**src/rtl/button_parser.sv**
```systemverilog
// Multi-channel button debouncer: 2-flop synchronizer, shared sample tick and a per-channel
// saturating qualify counter. Emits a debounced level and a one-cycle press pulse per channel.
module button_parser #(
    parameter int WIDTH          = 1,
    parameter int SAMPLE_CNT_MAX = 62500,
    parameter int PULSE_CNT_MAX  = 200
) (
    input  logic             clk,
    input  logic             rst,
    input  logic [WIDTH-1:0] in,
    output logic [WIDTH-1:0] level,
    output logic [WIDTH-1:0] out
);
    localparam int SW = (SAMPLE_CNT_MAX > 1) ? $clog2(SAMPLE_CNT_MAX) : 1;
    localparam int PW = (PULSE_CNT_MAX > 0) ? $clog2(PULSE_CNT_MAX + 1) : 1;
    localparam logic [SW-1:0] SAMPLE_LAST = SW'(SAMPLE_CNT_MAX - 1);
    localparam logic [PW-1:0] PULSE_FULL  = PW'(PULSE_CNT_MAX);

    logic [WIDTH-1:0]         sync1_q;
    logic [WIDTH-1:0]         sync2_q;
    logic [WIDTH-1:0]         level_q;
    logic [SW-1:0]            sample_cnt_q;
    logic [SW-1:0]            sample_cnt_d;
    logic                     tick;
    logic [WIDTH-1:0][PW-1:0] cnt_q;
    logic [WIDTH-1:0][PW-1:0] cnt_d;

    always_comb begin
        tick         = (sample_cnt_q == SAMPLE_LAST);
        sample_cnt_d = tick ? '0 : sample_cnt_q + SW'(1);
    end

    // A low synchronized sample always wins, so any glitch restarts qualification.
    always_comb begin
        cnt_d = cnt_q;
        level = '0;
        out   = '0;
        for (int i = 0; i < WIDTH; i++) begin
            level[i] = (cnt_q[i] == PULSE_FULL);
            out[i]   = level[i] & ~level_q[i];
            if (!sync2_q[i]) begin
                cnt_d[i] = '0;
            end else if (tick && (cnt_q[i] < PULSE_FULL)) begin
                cnt_d[i] = cnt_q[i] + PW'(1);
            end
        end
    end

    always_ff @(posedge clk or posedge rst) begin
        if (rst) begin
            sync1_q      <= '0;
            sync2_q      <= '0;
            sample_cnt_q <= '0;
            cnt_q        <= '0;
            level_q      <= '0;
        end else begin
            sync1_q      <= in;
            sync2_q      <= sync1_q;
            sample_cnt_q <= sample_cnt_d;
            cnt_q        <= cnt_d;
            level_q      <= level;
        end
    end
endmodule

```
**config.mk**
```make
export PLATFORM = asap7
export DESIGN_NAME = button_parser
export DESIGN_NICKNAME = d
export VERILOG_FILES = /design/src/rtl/button_parser.sv
export SDC_FILE = /design/constraint.sdc
export NUM_CORES = 1
export LEC_CHECK = 0
export BUFFER_PORTS_ARGS = -buffer_cell BUFx2_ASAP7_75t_R
export CAP_MARGIN = 25
export CORE_ASPECT_RATIO = 0.5
export CORE_MARGIN = 1.5
export CORE_UTILIZATION = 40
export CORNER = TC
export CTS_BUF_LIST = BUFx2_ASAP7_75t_R
export CTS_CLUSTER_DIAMETER = 5
export CTS_CLUSTER_SIZE = 8
export DETAILED_ROUTE_END_ITERATION = 8
export MAX_ROUTING_LAYER = M5
export PLACE_DENSITY = 0.67
export SLEW_MARGIN = 20
export SYNTH_ARGS = -nofsm -noshare
export SYNTH_HDL_FRONTEND = slang
export SYNTH_SLANG_ARGS = --single-unit
export TNS_END_PERCENT = 30
```
**constraint.sdc**
```tcl
# times in ps, capacitances in fF
create_clock -name clk -period 450 [get_ports clk]
set_input_delay 90 -clock clk [delete_from_list [all_inputs] [get_ports clk]]
set_output_delay 90 -clock clk [all_outputs]
set_load 5 [all_outputs]
```
## Yosys cells after proc, flatten, opt, wreduce, memory -nomap -nowiden

Index checks and enable logic that the tools add are counted.

| operators by class | value |
|---|---|
| reductions and logical operators | 1 |
| eq/ne operators | 3 |
| $add $sub $neg | 2 |
| mux-type cells | 3 |
| magnitude comparators | 1 |
| bitwise logic cells | 2 |

Operator list:

| kind | number |
|---|---|
| adder 16 x 1 -> 16 bit (second input constant) | 1 |
| == test 16 bit (second input constant) | 1 |
| two-way mux 16 bit | 1 |
| two-way mux 8 bit | 2 |
| adder 8 x 1 -> 8 bit (second input constant) | 1 |
| == test 8 bit (second input constant) | 1 |
| < comparator 8 bit (second input constant) | 1 |
| != test 2 x 1 -> 1 bit (second input constant) | 1 |
| bitwise AND 1 bit | 1 |
| logical AND 1 bit | 1 |
| NOT 1 bit | 1 |

| storage, ports and cells | value |
|---|---|
| output and inout port bits | 2 |
| input port bits | 3 |
| bits in registers | 27 |
| logic and storage cells | 17 |

## Logic depth before layout (Yosys ltp)

Gate-level depths: netlist (run 1).

| logic depth | value |
|---|---|
| depth after elaboration | 4 |
| gate-level depth with buffers | 5 |

## Worst setup path after synthesis (run 1)

OpenSTA, ideal clock, no wires.

| path | value |
|---|---|
| kind | register -> output |
| start point | register cnt_q[3] (netlist bit) |
| end point | output out |
| setup slack | 148.0 ps |
| stages on the path, launching flop included | 5 |
| data arrival time | 212.0 ps |
| data required time | 360.0 ps |
| cells stage by stage | DFFASRHQNx1 > INVx1 > AND4x1 > AND4x1 > AND2x2 |

| on the way | value |
|---|---|
| cells in the longest elaborated chain, start to end | 2 |

RTL lines:

| item | RTL line | RTL |
|---|---|---|
| start, declared | 25 | `logic [WIDTH-1:0][PW-1:0] cnt_q;` |
| start signal, assigned | 60 | `cnt_q <= cnt_d;` |
| == test 8 bit | 39 | `level[i] = (cnt_q[i] == PULSE_FULL);` |
| net level | 11 | `output logic [WIDTH-1:0] level,` |
| bitwise AND 1 bit | 40 | `out[i] = level[i] & ~level_q[i];` |
| end, declared | 12 | `output logic [WIDTH-1:0] out` |

The timed path passes the listed nets, and every way through them passes these cells.

## Worst setup path in the final report (run 1)

| path | value |
|---|---|
| start point | register cnt_q[3] (netlist bit) |
| end point | output out |

| on the way | value |
|---|---|
| cells in the longest elaborated chain, start to end | 2 |

RTL lines:

| item | RTL line |
|---|---|
| == test 8 bit | 39 |
| bitwise AND 1 bit | 40 |

Every way passes these cells.

==> metrics.md, run 1 <==
| Metric | Value |
|---|---|
| Synth Register Bits | 27 |
| Tightest Pin Transition | 224.5 ps |
| Final Critical Period | 363.5 ps |
| Iteration-0 DRC Markers | 19 |
| ANT nets after route | 0 |
| Core area | 44.86 um2 |
| RePlAce Congestion | 0.5344 |
| Crit share post-route | just over 80% |
| Clock tree sinks | 27 |
| Simple-gate share of the synthesized area | about 27% |
| WP data arrival | about 270 ps |
| Clock Skew | 5.113 ps |
| DR vias/cell | about 6.0 |
| Max Root-Sink Buffers | 2 |
| Syn. warnings | 1 |
| Most frequent cells in the layout | DFFASRHQNx1 (27), TIEHIx1 (27), INVx1 (11), OR3x1 (11), XOR2x2 (11) |
| Mapped Avg Cell Area | 0.1618 um2 |
| # diodes | 0 |
| WL/cell | 1.428 um |
| Reg area | 10.24 um2 |
| Final hold violation count | 0 |
| Hold Crit Class | in2reg |
| Chip height | 7.907 um |
| Status | finished, final reports clean |
| Total negative slack | 0 ps |
| Slew Viols, Final | 0 |
| Max Clock Freq | 2.751 GHz |
| WL final | 267 um |
| Syn Inst Count | 119 |
| Post-synthesis xor/xnor area fraction | about 10% |
| Clk slew on worst S/H paths | 45 ps |
| CTS tree | built |
| Worst setup SP type | flop |
| Dpl hpwl | 203.3 um |
| Total number of vias | about 1100 |
| Share of layout cells above drive strength 1 | 25.49% |
| Largest net degree at the start of global routing | 28 |
| Unrepaired setup endpoints after global routing | no |
| Area of the multi-input gates | 8.500 um2 |
| Total gr overflow | 0 |
| Drt drc | 0 |
| Total Routing Usage GR | ~4.5% |
| CTS Buf Count | 3 |
| Vias in the first global route | 1032 |
| Placed Area | around 22 um2 |
| Crit. End Element | primary output |
| Worst Path Required | approximately 360 ps |
| Seq/Total Area, Yosys | 53.14% |
| Number of max-cap violations | 0 |
| Synth cell types | 21 |
| Postcts setup bufs | 0 |
| Static leakage | between 0.015 and 0.02 uW |
| First-pass GRT wire length | roughly 470 um |
| CTS root buffer | BUFx2 |
| Rows | 17 |
| Critical path class | reg2out |
| # setup viols final | 0 |
| Clock Latency Late Sink | 51 ps |
| Synthesis-to-layout area growth | 14.01% |
| Die Footprint | 101.3 um2 |
| Fill cells | 232 |
| Final nets | 157 |
| Port bufs | 4 |
| CTS HTree Levels | 1 |
| DRT Pass-1 Iters | 2 |
| Peak VDD IR | 1.145 mV |
| Relative slew slack | 29.83% |
| Worst Path Max Fanout | 6 |
| Post-synthesis compound-gate area fraction | 7.192% |
| Hold_buf cts | 0 |
| Post-synthesis adder-cell area fraction | 0% |
| Synthesized cell area | 19.26 um2 |
| Power Density | roughly 3400 nW/um2 |
| # IOs | 5 |
| Design Area, Final | approximately 22 um2 |
| Die W | 12.81 um |
| CTS resizes | 0 |
| Initial Utilization | 42.93% |
| Main combinational cell family by area after synthesis | simple AND/OR/NAND/NOR gates |
[report_power, final]
group          switching, uW  leakage [uW]  total, uW  internal (uW)
clock                   20.8      0.000256       28.4           7.57
sequential             0.167       0.00409       42.1           41.9
combinational           3.33        0.0111       3.63          0.289
total                   24.3        0.0154       74.1           49.8
[logic make-up after synthesis]
family / count (synthesis)
DFF: 27
and+or+nand+nor: 56
buffers and inverters: 11
AOI/OAI and AO/OA: 12
other: 1
xor gates and xnor gates: 12
[synth_stat cells, drive strengths merged]
cell type	instances	area (um2)
DFFASRHQN	27	10.24
INV	11	0.4811
OR3	11	0.9623
XOR2	11	1.764
OR2	9	0.7873
OR4	8	0.8165
AND2	7	0.6124
OAI21	7	0.8165
AND3	5	0.4520
NAND2	5	0.4374
NOR2	4	0.3499
OR5	4	0.4666
AND4	3	0.3062
AO21	1	0.08748
AOI21	1	0.1166
OA211	1	0.1166
OA21	1	0.1021
OAI22	1	0.1458
TIEHI	1	0.04374
XNOR2	1	0.1604
[flip-flops by register name, summed over array words and instances, names as in the netlist]
register and flops:
sample_cnt_q 16, cnt_q 8, level_q 1, sync1_q 1
sync2_q 1
[per-stage QoR]
step / hold slack (ps) / util, % / instances / total power, uW / setup WS [ps]
detailed placement: 47.69 / 48.33 / 183 / 47.34 / 145.0
global placement: 46.65 / 48.33 / 183 / 47.32 / 147.6
global route: 26.50 / 48.94 / 187 / 77.22 / 77.09
CTS: 28.79 / 48.94 / 187 / 75.16 / 85.70
finish: 31.31 / 48.94 / 187 / 74.10 / 86.52
floorplan: 46.63 / - / 145 / 46.71 / 148.0
[cell type report]
cell class              instances  area share (%)
clock buffers                   3          0.9960
clock inverters                 1          0.2656
inverters                      11           2.191
multi-input cells              80           38.71
flip-flops and latches         27           46.61
well taps                      34           4.515
tie cells                      27           5.378
repair buffers                  4           1.328
[critical path, stage by stage (launching register included)]
cell	delay (ps)
DFFASRHQNx1	88
INVx1	17
AND4x1	29
AND4x1	37
AND2x2	23
BUFx2	26
[worst paths after layout]
path | from | end | slack (ps) | cells after the start
hold reg to reg | sync1_q | sync2_q | 40 | 1
hold / removal | in | sync1_q | 31 | 1
max in group asynchronous | rst | sample_cnt_q[14] | 322 | 2
min in group asynchronous | rst | sample_cnt_q[4] | 89 | 2
setup / recovery | cnt_q[3] | out | 87 | 5
setup reg to reg | sample_cnt_q[13] | cnt_q[2] | 136 | 5
[per-layer routing]
layer	up-vias	wire length, um	GRT usage [%]
M1	449	-	-
M2	633	118	7.961
M3	35	131	7.193
M4	3	12	0.9371
M5	0	5	0.7359
M6	0	0	-
M7	-	0	-
(Power assumes the default switching activity.)
==> inputs of run 2 (changes only) <==
clock period = 380 ps   (was 450 ps; I/O delays follow)
==> run 2 against run 1 <==
Net effect:
- via count up 3.8%
- die area unchanged
- first-iteration DRC count up 37%
- clock-buffer cell count up 1
- cell count unchanged
- utilization about the same
- non-clock buffer count unchanged
- critical path depth unchanged
- sequential power up 18%
- sequential share of layout area about the same
- sequential cell count unchanged
- global-route usage up 0.42 points
- critical endpoint unchanged
==> metrics.md, run 2 (synthesized netlist as in run 1, its figures left out) <==
| Metric | Value |
|---|---|
| RePlAce Congestion | 0.5170 (-3.3%) |
| Reg2reg path depth | 5 (unchanged) |
| Clock tree sinks | 27 (unchanged) |
| Most used cell, CP | AND4x1 |
| Worst Path Required | 304 ps (-56 ps) |
| Max Clock Freq | 2.854 GHz |
| Power consumption | 89.66 uW (+21%) |
| Global routing usage on M3 | 8.382% (+1.2 points) |
| DRT Pass-1 Iters | 2 (unchanged) |
| Final worst setup slack | 29.67 ps (-56.85 ps) |
| Crit Reg-Reg Endpoint | cnt_q[2] |
| Worst Path Max Fanout | 6 (unchanged) |
| Largest net degree at the start of global routing | 28 (unchanged) |
| Largest delay share family, worst path | simple AND/OR/NAND/NOR gates |
| Top Usage Layer GRT | M3 |
| Unrepaired setup endpoints after global routing | no |
| Iteration-0 DRC Markers | 26 (+7) |
| Die W | 12.81 um (unchanged) |
| Port bufs | 4 (unchanged) |
| GR Util M4 | 0.9762% (+0.039 points) |
| Placed Cells incl. Taps | 183 (unchanged) |
| Relative slew slack | 30.75% (+0.92 points) |
| CTS HTree Levels | 1 (unchanged) |
| Crit Reg-Reg Startpoint | sample_cnt_q[13] |
| Top flop regs | sample_cnt_q: 16 flops, cnt_q: 8 flops |
| Most frequent cells in the layout | DFFASRHQNx1 (27), TIEHIx1 (27), INVx1 (11), OR3x1 (11), XOR2x2 (11) |
| Max Root-Sink Buffers | 2 (unchanged) |
| Clock Skew | 4.865 ps (-0.2485 ps) |
| First-pass GRT wire length | 504 um (+7.7%) |
| Hold Startpoint | in |
| WP data arrival | 274 ps (about the same) |
| Total negative slack | 0 ps (unchanged) |
| Placement Setup Slack | 74.29 ps (-70.67 ps) |
| Area of the multi-input gates | 8.500 um2 (unchanged) |
| Hold Crit Depth | 1 (unchanged) |
| ANT nets after route | 0 (unchanged) |
| # IOs | 5 (unchanged) |
| Fill cells | 225 (-3.0%) |
| Final Critical Period | 350.3 ps |
| Rows | 17 (unchanged) |
| Total number of vias | 1163 (+3.8%) |
| Core area | 44.86 um2 (unchanged) |
| Final nets | 157 (unchanged) |
| Critical path class | reg2out |
| Synthesis-to-layout area growth | 14.08% (about the same) |
| Share of layout cells above drive strength 1 | 25.49% (unchanged) |
| R2R setup slack | 65 ps (-71 ps) |
| Crit-path cells | INVx1 > AND4x1 > AND4x1 > AND2x2 > BUFx2 |
| # diodes | 0 (unchanged) |
| Peak VDD IR | 1.235 mV (+7.9%) |
| Drt drc | 0 (unchanged) |
| CP peak stage delay | 88 ps (about the same) |
| Clk slew on worst S/H paths | 45 ps (about the same) |
| Total gr overflow | 0 (unchanged) |
| CTS Buf Count | 3 (unchanged) |
| Total Routing Usage GR | 4.952% (+0.42 points) |
| Largest register by flop count | sample_cnt_q |
| Clock Latency Late Sink | 51 ps (about the same) |
| Fin cells | 187 (unchanged) |
| Chip height | 7.907 um (unchanged) |
| Hold_buf cts | 0 (unchanged) |
| Worst setup SP type | flop |
| Final hold violation count | 0 (unchanged) |
| Die Footprint | 101.3 um2 (unchanged) |
| CTS resizes | 0 (unchanged) |
| Core Util, Final | 48.98% (about the same) |
| Crit. End Element | primary output |
| Hold Crit Class | in2reg |
| CTS root buffer | BUFx2 |
| WL final | 284 um (+6.4%) |
| Reg area | 10.24 um2 (unchanged) |
| WL/cell | 1.519 um (+6.4%) |
| Power Density | 4081 nW/um2 (+21%) |
| Dpl hpwl | 208.1 um (+2.4%) |
| Vias in the first global route | 1120 (+8.5%) |
| Static leakage | 0.01547 uW (+0.11%) |
| M2 GRT Util | 8.028% (+0.068 points) |
| Hold Path End | sync1_q |
| Number of max-cap violations | 0 (unchanged) |
| Crit path buf inv count | 2 (unchanged) |
| # setup viols final | 0 (unchanged) |
| Initial Utilization | 42.93% (unchanged) |
| DR vias/cell | 6.219 (+3.8%) |
| Worst path slowest cell | DFFASRHQNx1 |
| Postcts setup bufs | 0 (unchanged) |
| Slew Viols, Final | 0 (unchanged) |
| Number of flip-flops in the largest register | 16 (unchanged) |
| Tightest Pin Transition | 221.6 ps (-2.934 ps) |
| Status | finished, final reports clean |
| CTS tree | built |
| Crit share post-route | 92.19% |
[run 2: cell type report]
type | count | area share (%)
sequential | 27 | 46.58
multi-input combinational | 80 | 38.69
tie | 27 | 5.375
tap | 34 | 4.512
inverter | 11 | 2.190
clock buffer | 4 | 1.327
timing repair buffer | 4 | 1.327
[run 2: worst register-to-register path, delay by kind of cell (launching register included)]
family / cells / stage delay, ps
DFF: 1 / 84
xor gates and xnor gates: 1 / 43
and+or+nand+nor: 4 / 176
[run 2: worst max path at each step]
stage                          start  endpoint  slack, ps  cells past startpoint
floorplan           sample_cnt_q[13]  cnt_q[2]         83                      5
global placement    sample_cnt_q[13]  cnt_q[2]         78                      5
detailed placement  sample_cnt_q[13]  cnt_q[2]         74                      5
CTS                         cnt_q[3]       out         28                      5
global route                cnt_q[3]       out         17                      5
finish                      cnt_q[3]       out         30                      5
[run 2: metrics by stage]
step	instance area (um2)	hold WS, ps
6_report	21.97	16.48
5_1_grt	21.97	14.01
3_3_place_gp	21.68	46.74
2_1_floorplan	20.40	46.63
4_1_cts	21.97	16.09
3_5_place_dp	21.68	47.71
[run 2: routing by layer]
metal	vias to the layer above	part of all wire [%]	wire [um]
M6	0	0	0
M2	668	38	108
M5	0	2.5	7
M4	6	6.7	19
M3	40	52	149
M1	449	-	-
M7	-	0	0
[run 2: report_power, final]
| part | internal, uW | switching [uW] | total (uW) |
|---|---|---|---|
| registers | 49.6 | 0.204 | 49.8 |
| logic | 0.342 | 3.94 | 4.30 |
| clock network | 10.8 | 24.7 | 35.5 |
| total | 60.8 | 28.9 | 89.7 |
==> inputs of run 3 (changes only) <==
CORE_ASPECT_RATIO = default   (was 0.5)
CORE_UTILIZATION = 63   (was 40)
CTS_CLUSTER_SIZE = default   (was 8)
PLACE_DENSITY = 0.92   (was 0.67)
==> run 3 against run 2 <==
Net effect:
- via count decreased by 1.7%
- register-to-register slack improved by 4 ps
- clock skew increased by 0.80 ps
- combinational power about the same
- cell count increased by 3.2%
- clock power decreased by 2%
- largest power group unchanged
- maximum frequency decreased by 0.91%
- critical path depth unchanged
- worst hold slack got worse by 1.2 ps
==> metrics.md, run 3 (synthesized netlist as in run 1, its figures left out) <==
| Metric | Value |
|---|---|
| Status | finished, final reports clean |
| RePlAce Congestion | 0.5231 (+1.2%) |
| Most frequent cells in the layout | DFFASRHQNx1 (27), TIEHIx1 (27), INVx1 (11), OR3x1 (11), XOR2x2 (11) |
| Power Density | 4017 nW/um2 (-1.6%) |
| Static leakage | 0.01550 uW (+0.22%) |
| Hold_buf cts | 0 (unchanged) |
| CTS resizes | 0 (unchanged) |
| CP peak stage delay | 88 ps (about the same) |
| Total number of vias | 1143 (-1.7%) |
| Max Root-Sink Buffers | 2 (unchanged) |
| ANT nets after route | 0 (unchanged) |
| Crit path buf inv count | 2 (unchanged) |
| Total negative slack | 0 ps (unchanged) |
| Max Clock Freq | 2.828 GHz (-0.91%) |
| Clock tree sinks | 27 (unchanged) |
| Largest register by flop count | sample_cnt_q |
| Vias in the first global route | 1097 (-2.1%) |
| Critical path class | reg2out |
| Core area | 29.74 um2 (-34%) |
| Postcts setup bufs | 0 (unchanged) |
| Crit. End Element | primary output |
| Clock Skew | 5.669 ps (+0.8039 ps) |
| Hold Crit Class | in2reg |
| # IOs | 5 (unchanged) |
| WL/cell | 1.399 um (-7.9%) |
| Fill cells | 149 (-34%) |
| Worst path slowest cell | DFFASRHQNx1 |
| Final Critical Period | 353.5 ps (+3.218 ps) |
| Number of max-cap violations | 0 (unchanged) |
| Worst Path Max Fanout | 6 (unchanged) |
| Largest delay share family, worst path | simple AND/OR/NAND/NOR gates |
| Initial Utilization | 64.75% (+22 points) |
| Final hold violation count | 0 (unchanged) |
| Number of flip-flops in the largest register | 16 (unchanged) |
| CTS tree | built |
| Largest net degree at the start of global routing | 28 (unchanged) |
| Slew Viols, Final | 0 (unchanged) |
| Worst setup SP type | flop |
| Iteration-0 DRC Markers | 36 (+38%) |
| DR vias/cell | 5.922 (-4.8%) |
| Die W | 8.529 um (-33%) |
| DRT Pass-1 Iters | 3 (+1) |
| Top flop regs | sample_cnt_q: 16 flops, cnt_q: 8 flops |
| Die Footprint | 72.74 um2 (-28%) |
| CTS Buf Count | 3 (unchanged) |
| CTS root buffer | BUFx2 |
| Core Util, Final | 74.51% (+26 points) |
| CTS HTree Levels | 1 (unchanged) |
| Worst Path Required | 304 ps (about the same) |
| Final nets | 157 (unchanged) |
| First-pass GRT wire length | 465 um (-7.7%) |
| Chip height | 8.529 um (+7.9%) |
| Tightest Pin Transition | 220.1 ps (-1.480 ps) |
| Crit-path cells | INVx1 > AND4x1 > AND4x1 > AND2x2 > BUFx2 |
| Total gr overflow | 0 (unchanged) |
| WL final | 270 um (-4.9%) |
| Rows | 20 (+3) |
| Dpl hpwl | 208.8 um (+0.34%) |
| Peak VDD IR | 2.151 mV (+74%) |
| Unrepaired setup endpoints after global routing | no |
| Crit share post-route | 93.04% (+0.85 points) |
| Total Routing Usage GR | 6.571% (+1.6 points) |
| # diodes | 0 (unchanged) |
| Hold WS | 15.24 ps (-1.246 ps) |
| Relative slew slack | 31.21% (+0.46 points) |
| WP data arrival | 278 ps (+3 ps) |
| Drt drc | 0 (unchanged) |
| Port bufs | 4 (unchanged) |
| Clk slew on worst S/H paths | 46 ps (about the same) |
| # setup viols final | 0 (unchanged) |
| Synthesis-to-layout area growth | 15.07% |
| Share of layout cells above drive strength 1 | 25.49% (unchanged) |
| Clock Latency Late Sink | 52 ps (about the same) |
| Most used cell, CP | AND4x1 |
==> run 3: changes by cell type in the layout (fill, tap and decap cells not counted), sizes merged <==
| cell | delta |
|---|---|
| BUF | -1 |
| INV | +1 |
==> run 3: cell type report <==
type | instances | area [um2] | area share (%)
clock buffer | 3 | 0.2187 | 0.9868
clock inverter | 1 | 0.08748 | 0.3947
tap | 40 | 1.166 | 5.263
sequential | 27 | 10.24 | 46.18
multi-input combinational | 80 | 8.500 | 38.36
tie | 27 | 1.181 | 5.329
inverter | 11 | 0.4811 | 2.171
timing repair buffer | 4 | 0.2916 | 1.316
==> run 3: report_power, final <==
group	switching (uW)	internal, uW
Clock	25.3	9.57
Combinational	3.95	0.342
Sequential	0.207	49.6
==> run 3: path summary, 6_finish.rpt <==
| check | from | endpoint | slack [ps] | cells past startpoint |
|---|---|---|---|---|
| min in group asynchronous | rst | cnt_q[3] | 70 | 2 |
| worst max register to register | sample_cnt_q[13] | cnt_q[2] | 70 | 5 |
| worst max-delay path | cnt_q[3] | out | 26 | 5 |
| worst min register to register | sync1_q | sync2_q | 46 | 1 |
| worst min-delay path | in | sync1_q | 15 | 1 |
| max in group asynchronous | rst | sync2_q | 269 | 2 |
==> run 3: per-layer routing <==
layer	vias to the layer above	routed length, um	track usage (%)	share of wire [%]
M1	449	-	-	-
M2	653	104	11.42	39
M3	37	144	10.14	53
M4	4	18	1.340	6.7
M5	0	4	1.778	1.5
M6	0	0	-	0
M7	-	0	-	0
==> run 3: metrics by stage <==
step                      cells  area [um2]  setup WS (ps)  total power [uW]
final                       193       22.16          26.45             89.03
after global routing        193       22.16          12.64             92.06
after CTS                   193       22.16          24.90             89.46
after detailed placement    189       21.86          74.52             56.03
after global placement      189       21.86          78.25             55.98
after floorplan             145       20.40          83.03             55.31
